`config.mk`:
```
export PLATFORM = asap7
export DESIGN_NAME = lantian_mdio_master
export DESIGN_NICKNAME = d
export VERILOG_FILES = /design/src/rtl/lantian_mdio_master.sv
export SDC_FILE = /design/constraint.sdc
export NUM_CORES = 1
export LEC_CHECK = 0
export BUFFER_PORTS_ARGS = -buffer_cell BUFx2_ASAP7_75t_R
export CAP_MARGIN = 25
export CORE_MARGIN = 1
export CORE_UTILIZATION = 48
export CORNER = BC
export DETAILED_ROUTE_END_ITERATION = 6
export PLACE_DENSITY = 0.77
export SLEW_MARGIN = 0
export SYNTH_ARGS = -nofsm -noshare
export SYNTH_HDL_FRONTEND = slang
export SYNTH_SLANG_ARGS = --single-unit
```
`constraint.sdc`:
```
# times in ps, capacitances in fF
create_clock -name clk -period 450 [get_ports clk]
set_input_delay 0 -clock clk [delete_from_list [all_inputs] [get_ports clk]]
set_output_delay 0 -clock clk [all_outputs]
set_load 0.5 [all_outputs]
```
`src/rtl/lantian_mdio_master.sv`:
```
// rtl/lantian_mdio_master.sv - MDIO (Clause 22) management master with Avalon-MM CSR slave
//
// Purpose:
//   Software posts a command through CMD (op, PHY address, register address,
//   write data, go).  The block runs a preamble + 32-bit management frame on
//   MDC/MDIO, captures read data, then flags STATUS.done (optionally as irq).
//
// Ports:
//   clk, reset_n        system clock, synchronous active-low reset
//   avs_address/read/readdata/write/writedata
//                       CSR slave, registered read data (latency 1), no waitrequest
//   irq                 level interrupt, STATUS.done & CONFIG.irq_en
//   mdc                 management clock, low while idle
//   mdio_in             pad input
//   mdio_out, mdio_oen  pad drive value and active-low output enable
//
// Build option:
//   MDIO_CLAUSE45_EN    CMD[29:28] selects ST; ST=00 runs Clause 45 frames.
//
// CSR map:
//   0 CMD     [15:0] wdata [20:16] regad [25:21] phyad [27:26] op [31] go
//   1 STATUS  [0] busy [1] done (W1C) [2] overrun (W1C) [3] bad_op (W1C)
//   2 RDATA   [15:0] last read data
//   3 CONFIG  [0] irq_en

`timescale 1ns/1ps

module lantian_mdio_master #(
    parameter int CLK_DIV      = 40,
    parameter int PREAMBLE_LEN = 32,
    parameter bit IRQ_DEFAULT  = 1'b0
) (
    input  logic        clk,
    input  logic        reset_n,
    input  logic [1:0]  avs_address,
    input  logic        avs_read,
    output logic [31:0] avs_readdata,
    input  logic        avs_write,
    input  logic [31:0] avs_writedata,
    output logic        irq,
    output logic        mdc,
    input  logic        mdio_in,
    output logic        mdio_out,
    output logic        mdio_oen
);

    localparam logic [1:0] S_IDLE  = 2'd0;
    localparam logic [1:0] S_PRE   = 2'd1;
    localparam logic [1:0] S_FRAME = 2'd2;
    localparam logic [1:0] S_TAIL  = 2'd3;

    // Phase counter positions inside one bit period.
    localparam logic [6:0] PH_LAST = 7'(CLK_DIV - 1);
    localparam logic [6:0] PH_HIGH = 7'(CLK_DIV / 2);
    localparam logic [6:0] PH_RISE = 7'(CLK_DIV / 2 - 1);
    localparam logic [5:0] PRE_LAST = 6'(PREAMBLE_LEN - 1);

    // ------------------------------------------------------------------
    // Registers
    // ------------------------------------------------------------------
    logic [1:0]  state;
    logic [6:0]  phase;
    logic [5:0]  bit_cnt;
    logic [31:0] shreg;
    logic        read_q;
    logic [15:0] rd_shift;
    logic [15:0] rdata;

    logic [15:0] cmd_wdata;
    logic [4:0]  cmd_regad;
    logic [4:0]  cmd_phyad;
    logic [1:0]  cmd_op;
    logic [1:0]  cmd_st;

    logic        busy;
    logic        done;
    logic        overrun;
    logic        bad_op;
    logic        irq_en;

    // ------------------------------------------------------------------
    // CSR write decode
    // ------------------------------------------------------------------
    logic        cmd_wr;
    logic        status_wr;
    logic        config_wr;
    logic        go_w;
    logic [1:0]  op_w;
    logic [1:0]  st_w;
    logic        legal_w;
    logic        is_read_w;
    logic        start;
    logic [31:0] frame_word;
    logic        unused_wd;

    assign cmd_wr    = avs_write && (avs_address == 2'd0);
    assign status_wr = avs_write && (avs_address == 2'd1);
    assign config_wr = avs_write && (avs_address == 2'd3);
    assign go_w      = avs_writedata[31];
    assign op_w      = avs_writedata[27:26];

`ifdef MDIO_CLAUSE45_EN
    // ST=00 is Clause 45 where every op code is legal and ops 1x read;
    // ST=01 keeps Clause 22 rules; other ST values are rejected.
    assign st_w      = avs_writedata[29:28];
    assign legal_w   = (st_w == 2'b00) ||
                       ((st_w == 2'b01) && ((op_w == 2'b01) || (op_w == 2'b10)));
    assign is_read_w = (st_w == 2'b00) ? op_w[1] : (op_w == 2'b10);
    assign unused_wd = avs_writedata[30];
`else
    assign st_w      = 2'b01;
    assign legal_w   = (op_w == 2'b01) || (op_w == 2'b10);
    assign is_read_w = (op_w == 2'b10);
    assign unused_wd = ^avs_writedata[30:28];
`endif

    assign start = cmd_wr && go_w && !busy && legal_w;

    // Read frames leave TA and data undriven; the shift register content
    // there is don't-care because mdio_out is forced low while released.
    assign frame_word = {st_w, op_w, avs_writedata[25:21], avs_writedata[20:16],
                         (is_read_w ? 2'b11 : 2'b10),
                         (is_read_w ? 16'h0000 : avs_writedata[15:0])};

    // ------------------------------------------------------------------
    // Frame sequencer next-state
    // ------------------------------------------------------------------
    logic [1:0]  state_d;
    logic [6:0]  phase_d;
    logic [5:0]  bit_d;
    logic [31:0] shreg_d;
    logic        read_d;
    logic        frame_end;
    logic        tail_end;

    always_comb begin
        state_d   = state;
        phase_d   = phase;
        bit_d     = bit_cnt;
        shreg_d   = shreg;
        read_d    = read_q;
        frame_end = 1'b0;
        tail_end  = 1'b0;
        if (start) begin
            state_d = (PREAMBLE_LEN == 0) ? S_FRAME : S_PRE;
            phase_d = 7'd0;
            bit_d   = 6'd0;
            shreg_d = frame_word;
            read_d  = is_read_w;
        end else if (state != S_IDLE) begin
            if (phase == PH_LAST) begin
                phase_d = 7'd0;
                bit_d   = bit_cnt + 6'd1;
                case (state)
                    S_PRE: begin
                        if (bit_cnt == PRE_LAST) begin
                            state_d = S_FRAME;
                            bit_d   = 6'd0;
                        end
                    end
                    S_FRAME: begin
                        shreg_d = {shreg[30:0], 1'b0};
                        if (bit_cnt == 6'd31) begin
                            state_d   = S_TAIL;
                            bit_d     = 6'd0;
                            frame_end = 1'b1;
                        end
                    end
                    default: begin
                        state_d  = S_IDLE;
                        tail_end = 1'b1;
                    end
                endcase
            end else begin
                phase_d = phase + 7'd1;
            end
        end
    end

    // Pad outputs are registered from the next-state view so they only move
    // when a new bit period starts (MDC falling edge).
    logic mdc_d;
    logic out_d;
    logic oen_d;

    always_comb begin
        mdc_d = 1'b0;
        out_d = 1'b0;
        oen_d = 1'b1;
        case (state_d)
            S_PRE: begin
                mdc_d = (phase_d >= PH_HIGH);
                out_d = 1'b1;
                oen_d = 1'b0;
            end
            S_FRAME: begin
                mdc_d = (phase_d >= PH_HIGH);
                oen_d = read_d && (bit_d >= 6'd14);
                out_d = !oen_d && shreg_d[31];
            end
            default: begin
                mdc_d = 1'b0;
                out_d = 1'b0;
                oen_d = 1'b1;
            end
        endcase
    end

    // Sample on the clk edge that raises MDC, during the 16 data bits.
    logic capture;
    assign capture = (state == S_FRAME) && read_q && (bit_cnt >= 6'd16) &&
                     (phase == PH_RISE);

    // ------------------------------------------------------------------
    // CSR read mux
    // ------------------------------------------------------------------
    logic [31:0] rd_mux;

    always_comb begin
        rd_mux = 32'h0;
        case (avs_address)
            2'd0: rd_mux = {2'b00, cmd_st, cmd_op, cmd_phyad, cmd_regad, cmd_wdata};
            2'd1: rd_mux = {28'h0, bad_op, overrun, done, busy};
            2'd2: rd_mux = {16'h0, rdata};
            default: rd_mux = {31'h0, irq_en};
        endcase
    end

    assign irq = done && irq_en;

    // ------------------------------------------------------------------
    // Sequential state
    // ------------------------------------------------------------------
    always_ff @(posedge clk) begin
        if (!reset_n) begin
            state        <= S_IDLE;
            phase        <= 7'd0;
            bit_cnt      <= 6'd0;
            shreg        <= 32'h0;
            read_q       <= 1'b0;
            rd_shift     <= 16'h0;
            rdata        <= 16'h0;
            mdc          <= 1'b0;
            mdio_out     <= 1'b0;
            mdio_oen     <= 1'b1;
            avs_readdata <= 32'h0;
        end else begin
            state    <= state_d;
            phase    <= phase_d;
            bit_cnt  <= bit_d;
            shreg    <= shreg_d;
            read_q   <= read_d;
            mdc      <= mdc_d;
            mdio_out <= out_d;
            mdio_oen <= oen_d;
            if (capture) begin
                rd_shift <= {rd_shift[14:0], mdio_in};
            end
            if (frame_end && read_q) begin
                rdata <= rd_shift;
            end
            if (avs_read) begin
                avs_readdata <= rd_mux;
            end
        end
    end

    always_ff @(posedge clk) begin
        if (!reset_n) begin
            cmd_wdata <= 16'h0;
            cmd_regad <= 5'h0;
            cmd_phyad <= 5'h0;
            cmd_op    <= 2'b00;
            cmd_st    <= 2'b00;
            busy      <= 1'b0;
            done      <= 1'b0;
            overrun   <= 1'b0;
            bad_op    <= 1'b0;
            irq_en    <= IRQ_DEFAULT;
        end else begin
            // Fields are frozen while a frame is in flight.
            if (cmd_wr && !busy) begin
                cmd_wdata <= avs_writedata[15:0];
                cmd_regad <= avs_writedata[20:16];
                cmd_phyad <= avs_writedata[25:21];
                cmd_op    <= op_w;
`ifdef MDIO_CLAUSE45_EN
                cmd_st    <= st_w;
`endif
            end

            if (start) begin
                busy <= 1'b1;
            end else if (tail_end) begin
                busy <= 1'b0;
            end

            // Hardware sets take priority over a same-cycle W1C.
            if (tail_end) begin
                done <= 1'b1;
            end else if (status_wr && avs_writedata[1]) begin
                done <= 1'b0;
            end

            if (cmd_wr && go_w && busy) begin
                overrun <= 1'b1;
            end else if (status_wr && avs_writedata[2]) begin
                overrun <= 1'b0;
            end

            if (cmd_wr && go_w && !busy && !legal_w) begin
                bad_op <= 1'b1;
            end else if (status_wr && avs_writedata[3]) begin
                bad_op <= 1'b0;
            end

            if (config_wr) begin
                irq_en <= avs_writedata[0];
            end
        end
    end

endmodule
```
**Word level (Yosys, flattened, before mapping)**

Cells that the tools add are included.
Widths: inputs -> output; s select.

- $add $sub $neg: 2
- Order comparisons: 3
- Equal/unequal tests: 12
- Muxes and demuxes: 41
- Reductions and logical operators: 36

Operator list:

| operator | count |
|---|---|
| $mux 32 | 4 |
| $pmux 28 s3 | 1 |
| $mux 6 | 5 |
| $mux 7 | 3 |
| $logic_and 1x1->1 | 19 |
| $mux 1 | 19 |
| $mux 16 | 1 |
| $reduce_bool 2->1 | 8 |
| $eq 2x2->1 const B | 5 |
| $mux 2 | 5 |
| $eq 2x1->1 const B | 4 |
| $add 7x1->7 const B | 1 |
| $eq 7x5->1 const B | 1 |
| $eq 7x6->1 const B | 1 |
| $ge 7x5->1 const B | 1 |
| $add 6x1->6 const B | 1 |
| $eq 6x5->1 const B | 1 |
| $ge 6x4->1 const B | 1 |
| $ge 6x5->1 const B | 1 |
| $pmux 1 s2 | 2 |
| $pmux 2 s2 | 1 |
| $reduce_or 2->1 | 2 |
| $logic_not 1->1 | 3 |
| $reduce_and 3->1 | 1 |
| 3 further kinds | 3 |

- Flip-flop bits (word level): 148
- Input port bits: 39
- Output and inout port bits: 36

**Longest topological paths before layout**

Gate-level depths: netlist of run 1.

- Word-level depth: 11
- Gate-level depth with buffers: 10
- Mapped depth without buffers: 6

**Worst setup path after synthesis of run 1**

OpenSTA, ideal clock, no wires.

- Kind: reg2reg
- Start point: register phase[0]
- End point: register rdata[11]
- Library setup time: 15.2 ps
- Arrival: 220.6 ps
- Data required time: 434.8 ps
- Slack: 214.2 ps
- Cell stages (with the launch flop): 10
- Clock period less this slack: 235.8 ps
- Path through: DFFHQNx1 > AO211x2 > OR2x2 > BUFx6f > OR2x6 > OR5x1 > BUFx6f > BUFx6f > NAND2x1 > OA211x2

- Word-level cells in the longest chain between the ends: 5

RTL lines:

| item | line | source |
|---|---|---|
| from (decl) | 62 | `logic [6:0] phase;` |
| from (signal assigned) | 249 | `phase <= phase_d;` |
| $eq 7x6->1 | 151 | `if (phase == PH_LAST) begin` |
| $mux 1 | 151 |  |
| $mux 1 | 150 | `end else if (state != S_IDLE) begin` |
| $mux 1 | 144 | `if (start) begin` |
| $logic_and 1x1->1 | 259 | `if (frame_end && read_q) begin` |
| to (signal assigned) | 260 | `rdata <= rd_shift;` |
| to (decl) | 67 | `logic [15:0] rdata;` |

No other way between the ends.
A chain may end at the register's enable or synchronous reset.

**Worst setup path in the final report of run 1**

- Start point: register state[0]
- End point: register rdata[12]

- Word-level cells in the longest chain between the ends: 6

RTL lines:

| item | line | source |
|---|---|---|
| from (decl) | 61 | `logic [1:0] state;` |
| from (signal assigned) | 248 | `state <= state_d;` |
| $eq 2x2->1 | 154 | `case (state)` |
| $mux 1 | 154 |  |
| $mux 1 | 151 |  |
| $mux 1 * | 150 |  |
| $mux 1 * | 144 |  |
| $logic_and 1x1->1 * | 259 |  |

Every way passes the cells marked *; elsewhere a longest branch is shown, timed or not.

==> results of run 1 <==
## sequential cells by signal, summed over array words and instances (netlist names), 6 cells and up
register / count
rdata: 16
cmd_wdata: 16
phase: 7
shreg: 32
rd_shift: 16
avs_readdata: 28
bit_cnt: 6
## layout by cell type, fill, tap and decap left out
master and count:
BUFx2 194, DFFHQNx1 144, OA211x2 110, INVx1 92, NAND2x1 87, AND2x2 57, AO21x1 26, OA21x2 24
OR3x1 22, OAI21x1 16, BUFx10 16, OAI22x1 13, AO32x1 13, NOR2x1 12, AND3x1 11, AOI21x1 7
BUFx4f 7, XOR2x2 6, OR4x1 6, BUFx3 6, AND4x1 5, AND5x1 4, OR2x2 4, AO221x1 4
TIELOx1 4, AOI211x1 3, INVx3 3, OR5x1 2, BUFx24 2, BUFx12 2, AO211x2 1, OR2x6 1
NOR3x1 1, BUFx4 1, INVx5 1
## cell usage after synthesis, types with 6 or more instances
library cell,number,area share
OAI21x1,16,0.019
DFFHQNx1,144,0.44
BUFx2,49,0.037
XOR2x2,6,0.010
OA21x2,24,0.026
AND3x1,11,0.010
AO21x1,26,0.024
OA211x2,110,0.13
AO32x1,13,0.016
OR4x1,6,0.0064
NOR2x1,12,0.011
AND2x2,57,0.052
OR3x1,22,0.020
AOI21x1,7,0.0085
NAND2x1,87,0.079
OAI22x1,13,0.020
INVx1,92,0.042
## logic make-up (layout without fill, tap and decap cells)
family,count (synthesis),count (layout),synth area share
AOI/OAI and AO/OA,217,217,0.261
xor gates and xnor gates,6,6,0.0100
buffers and inverters,150,324,0.0923
DFF,144,144,0.438
other,1,4,0.000456
and+or+nand+nor,212,212,0.199
## power breakdown
group	internal [mW]	switching, mW
logic	0.0539	0.0456
registers	0.498	0.00715
clock network	0.341	0.195
## per-layer routing
metal	global-route usage	up-vias	part of all wire
M1	-	2826	-
M3	0.159	396	0.46
M7	0	-	0
M2	0.217	3740	0.43
M4	0.0273	52	0.094
M5	0.0196	0	0.022
M6	0	0	0
## repair_timing
action,CTS,global route
endpoints found under the hold margin,90,1
hold buffers,126,1
resized for setup,0,0
## worst max-delay path, cell delays in order, from the launching register on
cell,delay (ps)
DFFHQNx1,54
AO211x2,26
OR2x2,28
OR2x6,24
OR5x1,66
BUFx3,42
NAND2x1,13
OA211x2,20
## worst max path at each step
stage	start	to	slack (ps)	cells past startpoint
2_1_floorplan	phase[0]	rdata[11]	214	9
3_3_place_gp	avs_address[0]	rdata[7]	157	8
3_5_place_dp	avs_address[0]	rdata[7]	153	8
4_1_cts	state[0]	rdata[12]	160	7
5_1_grt	state[0]	rdata[12]	147	7
6_report	state[0]	rdata[12]	155	7
## cell type report
type / instances / share of cell area
Clock inverter: 4 / 0.00280
Multi-Input combinational cell: 435 / 0.392
Inverter: 92 / 0.0351
Clock buffer: 28 / 0.0482
Timing Repair Buffer: 200 / 0.128
Sequential cell: 144 / 0.366
Tie cell: 4 / 0.00152
Tap cell: 104 / 0.0264
==> reports/qor.txt, run 1 <==
root buf cell: BUFx4
diodes inserted: 0
# H-tree levels: 4
routed wl M3: 842 um
drt first pass iters: 4
P_leak: 75.3 nW
clk slew on worst S/H paths: 12 ps
Detail Placement HPWL: 1170 um
CTS tree: done
Fin Setup TNS: 0 ps
IO Pins: 75
WL M4: 173 um
Final Hold Slack: 0.955 ps
placed cells: 852
Final GP Congestion: 0.544
global-route wire length before repair: 2980 um
ys flop type: DFFHQNx1
CP required: 502 ps
largest net degree at the start of global routing: 88
critical path launch point type: flop
crit path time final: 295 ps
max_slew headroom: 0.497
Setup Fix Bufs, Post-CTS: 0
area delta synth->final: 19.7%
Design Power: 1.14 mW
share of cells above drive strength 1: 0.480
DR iter-0 viols: 219
drt wl/cell: 1.82 um
peak supply drop: 0.00319 V
Initial Util: 0.485
Arrival @ worst endpoint: 347 ps
worst slack, placed: 153 ps
GRT Total Usage: 0.0862
# clock sinks: 144
R2R depth: 7
Setup WS post-layout: 155 ps
RR Endpoint: rdata[12]
nets@finish: 933
power density over the cells: 9950 nW/um^2
Mean Syn Cell Area: 0.131 sq um
drt via density: 6.94
RSZ-0062 raised after global routing: no
Multi-input gate area: 45.0 sq um
Post-Syn Instances: 730
vias in the first global route: 6335
R2R Path Start: state[0]
crit end category: flop
Worst-Skew Late Latency: 65 ps
outcome: completed
FMAX: 3390 MHz
clk_skew: 5.26 ps
Setup Viol. Count Final: 0
Post-Place Cell Area: 99.6 sq um
Layout Utilization: 0.580
core area: 198 sq um
Synth cell types: 30
grt ovf: 0
Num CTS Buffers: 17
DRT antenna net count: 0
CP Class: reg -> reg
Fill cells: 973
register-to-register setup slack: 155 ps
period utilization: 0.655
WHS Endpoint: shreg[27]
sequential area share after synthesis: 0.438
Post-Layout Cell Count: 1011
register area: 42.0 sq um
M2 WL: 786 um
WL final: 1840 um
Netlist Area Pre-Place: 95.9 sq um
Die X-Extent: 16.1 um
Clock Tree Buf Depth: 2
Vias: 7014
die height: 16.1 um
Hold Path Class: in -> reg
Critical Path Fanout Max: 20
final max-slew violation count: 0
Hold Path Stages: 6
Hold Violations, Final: 0
HP Start: avs_writedata[25]
synth warn: 1
Final Instance Area: 115 sq um
# DRC: 0
IO buf count: 67
#FFs+latches synth: 144
row cnt: 52
max cap viols: 0
worst slew pin tran: 161 ps
die footprint: 260 sq um
ys async rst share: 0
Note: power is estimated with default switching activity, not from simulation.
==> inputs of run 2 (changes only) <==
ABC_AREA = 1   (was not set)
PLACE_DENSITY = 0.79   (was 0.77)
clock period = 270 ps   (was 450 ps; I/O delays follow)
==> run 2 against run 1 <==
The flow now finishes with violations (negative hold slack). Combinational power is 89% higher. First-iteration DRC count down 26%. Clock-buffer cell count down 2. Die area increased by 1.8%. Register-to-register slack got worse by 130 ps. Cell count grew 5.8%. Wire length is 10% higher. Sequential share of layout area decreased by 2.1 points. Worst setup slack worse by 130 ps. Final area increased by 6.0%. Highest routed layer unchanged.
==> reports/qor.txt, run 2 <==
outcome: finished, violations left (was completed)
failing checks: negative hold slack
Clock Tree Buf Depth: 2 (unchanged)
Layout Utilization: 0.610 (was 0.580)
clk_skew: 4.93 ps (was 5.26 ps)
critical path launch point type: flop (unchanged)
ys async rst share: 0 (unchanged)
die footprint: 265 sq um (was 260 sq um)
Setup Fix Bufs, Post-CTS: 0 (unchanged)
CP top delay family: buffers and inverters (was simple AND/OR/NAND/NOR gates)
Reg with most FFs: shreg (unchanged)
top-count cell post-synth: DFFHQNx1 (unchanged)
Final GP Congestion: 0.547 (was 0.544)
Slowest-stage cell, CP: DFFHQNx1 (was OR5x1)
global-route wire length before repair: 3320 um (was 2980 um)
commonest cells in the netlist: 144 x DFFHQNx1, 132 x INVx1, 99 x OA21x2, 67 x NOR2x1 (was 144 x DFFHQNx1, 110 x OA211x2, 92 x INVx1, 87 x NAND2x1, 57 x AND2x2)
area delta synth->final: 24.2% (was 19.7%)
max_slew headroom: 0.628 (was 0.497)
crit path time final: 246 ps (was 295 ps)
clk slew on worst S/H paths: 12 ps (about the same)
share of cells above drive strength 1: 0.451 (was 0.480)
DRT antenna net count: 0 (unchanged)
Worst-Skew Late Latency: 63 ps (was 65 ps)
Post-Syn Instances: 745 (was 730)
Vias: 7215 (was 7014)
Mean Syn Cell Area: 0.131 sq um (about the same)
# H-tree levels: 4 (unchanged)
# DRC: 0 (unchanged)
synth warn: 1 (unchanged)
Fin Setup TNS: 0 ps (unchanged)
most frequent cells in the layout: 221 x BUFx2, 144 x DFFHQNx1, 132 x INVx1, 99 x OA21x2, 67 x NOR2x1 (was 194 x BUFx2, 144 x DFFHQNx1, 110 x OA211x2, 92 x INVx1, 87 x NAND2x1)
P_leak: 74.4 nW (was 75.3 nW)
Setup Viol. Count Final: 0 (unchanged)
CP Class: reg -> reg (unchanged)
max reg flops: 32 (unchanged)
RSZ-0062 raised after global routing: no (unchanged)
Yosys top cell by area: DFFHQNx1 (unchanged)
Critical Path Fanout Max: 30 (was 20)
Synth area leaders: DFFHQNx1 43%, OA21x2 10%, NOR2x1 6.0% (was DFFHQNx1 44%, OA211x2 13%, NAND2x1 7.9%)
Synth cell types: 35 (was 30)
Detail Placement HPWL: 1230 um (was 1170 um)
ys flop type: DFFHQNx1 (unchanged)
Die X-Extent: 16.3 um (was 16.1 um)
FMAX: 4060 MHz (was 3390 MHz)
Netlist Area Pre-Place: 97.9 sq um (was 95.9 sq um)
CP required: 326 ps (was 502 ps)
vias in the first global route: 6992 (was 6335)
die height: 16.3 um (was 16.1 um)
Initial Util: 0.491 (was 0.485)
crit end category: flop (unchanged)
grt ovf: 0 (unchanged)
CTS tree: done (unchanged)
drt first pass iters: 4 (unchanged)
nets@finish: 993 (was 933)
Arrival @ worst endpoint: 303 ps (was 347 ps)
worst slew pin tran: 119 ps (was 161 ps)
GRT Total Usage: 0.0963 (was 0.0862)
Final Hold Slack: -0.464 ps (was 0.955 ps)
post_cts resized: 0 (unchanged)
# clock sinks: 144 (unchanged)
XOR/XNOR share of the synthesized area: 0.00491 (was 0.0100)
drt wl/cell: 1.90 um (was 1.82 um)
Buf/Inv on CP: 4 (was 1)
IO Pins: 75 (unchanged)
max cap viols: 0 (unchanged)
Hold Violations, Final: 1 (was 0)
Num CTS Buffers: 17 (unchanged)
Post-Layout Cell Count: 1070 (was 1011)
power density over the cells: 16700 nW/um^2 (was 9950 nW/um^2)
row cnt: 52 (unchanged)
largest net degree at the start of global routing: 74 (was 88)
IO buf count: 67 (unchanged)
M2 WL: 756 um (was 786 um)
period utilization: 0.912 (was 0.655)
CP peak stage delay: 46 ps (was 66 ps)
core area: 199 sq um (was 198 sq um)
sequential area share after synthesis: 0.429 (was 0.438)
top flop regs: shreg: 32 flops, avs_readdata: 28 flops (unchanged)
cts hold-fix bufs: 151 (was 126)
post-synthesis simple-gate area fraction: 0.149 (was 0.199)
largest family of logic cells by synthesized area: compound AO/OA/AOI/OAI gates (unchanged)
Hold Path Class: in -> reg (unchanged)
peak supply drop: 0.00606 V (was 0.00319 V)
compound-gate portion of the synthesized area: 0.310 (was 0.261)
WL M4: 168 um (was 173 um)
#FFs+latches synth: 144 (unchanged)
final max-slew violation count: 0 (unchanged)
drt via density: 6.74 (was 6.94)
adder-cell share of the synthesized area: 0 (unchanged)
diodes inserted: 0 (unchanged)
placed cells: 886 (was 852)
routed wl M3: 1010 um (was 842 um)
commonest non-fill, non-tap cell in the layout: BUFx2 (unchanged)
DR iter-0 viols: 163 (was 219)
WL final: 2030 um (was 1840 um)
post-synth top area share: 0.429 (was 0.438)
root buf cell: BUFx4 (unchanged)
crit-path cells: NAND3x2 -> BUFx3 -> NOR2x1 -> NAND2x1 -> INVx2 -> NAND2x1 -> BUFx2 -> AOI221x1 -> BUFx2 (was AO211x2 -> OR2x2 -> OR2x6 -> OR5x1 -> BUFx3 -> NAND2x1 -> OA211x2)
## run 2: final timing paths
path	startpoint	endpoint	slack, ps	cells after the start
min reg2reg	rd_shift[5]	rd_shift[5]	41	1
max reg2reg	busy	shreg[15]	24	9
max	busy	shreg[15]	24	9
min	mdio_in	rd_shift[0]	-0.5	7
## run 2: layout make-up
cell class	instances	area, sq um
clock inverter	5	0.714
clock buffer	26	6.09
fill	915	77.8
multi-input combinational	410	45.4
sequential	144	42.0
tie	4	0.175
inverter	139	6.23
timing repair buffer	238	17.9
tap	104	3.03
## run 2: cell families (layout without fill, tap and decap cells)
family,Yosys count,after routing
buffers and inverters,190,408
XOR/XNOR,3,3
AO/OA/AOI/OAI,258,258
other,1,4
flip-flops,144,144
AND/OR/NAND/NOR,149,149
## run 2: worst register-to-register path, stage by stage (launching register included)
cell and delay [ps]:
DFFHQNx1 46, NAND3x2 21, BUFx3 35, NOR2x1 31, NAND2x1 23, INVx2 23, NAND2x1 14, BUFx2 16
AOI221x1 14, BUFx2 19
## run 2: through the flow
stage          hold slack (ps)  area [sq um]  worst slack [ps]  power [mW]
6_report                -0.464           122              23.7        2.03
5_1_grt                 0.0289           122              15.4        2.07
4_1_cts                 0.0928           121              31.7        2.02
3_5_place_dp              18.7           104              32.6        1.00
3_3_place_gp              18.4           104              35.9        1.00
2_1_floorplan             2.60          98.0              59.3       0.970
## run 2: metal layers
metal / vias up / GRT usage / share of wire
M7: - / 0 / 0
M6: 0 / 0 / 0
M5: 0 / 0.0323 / 0.046
M4: 83 / 0.0249 / 0.083
M3: 412 / 0.202 / 0.50
M2: 3847 / 0.208 / 0.37
M1: 2873 / - / -
## run 2: power breakdown
| group | leakage [nW] | switching (mW) | internal (mW) |
|---|---|---|---|
| Sequential | 23.6 | 0.00770 | 0.830 |
| Combinational | 44.5 | 0.0882 | 0.0998 |
| Clock | 6.34 | 0.347 | 0.656 |
| Total | 74.4 | 0.443 | 1.59 |
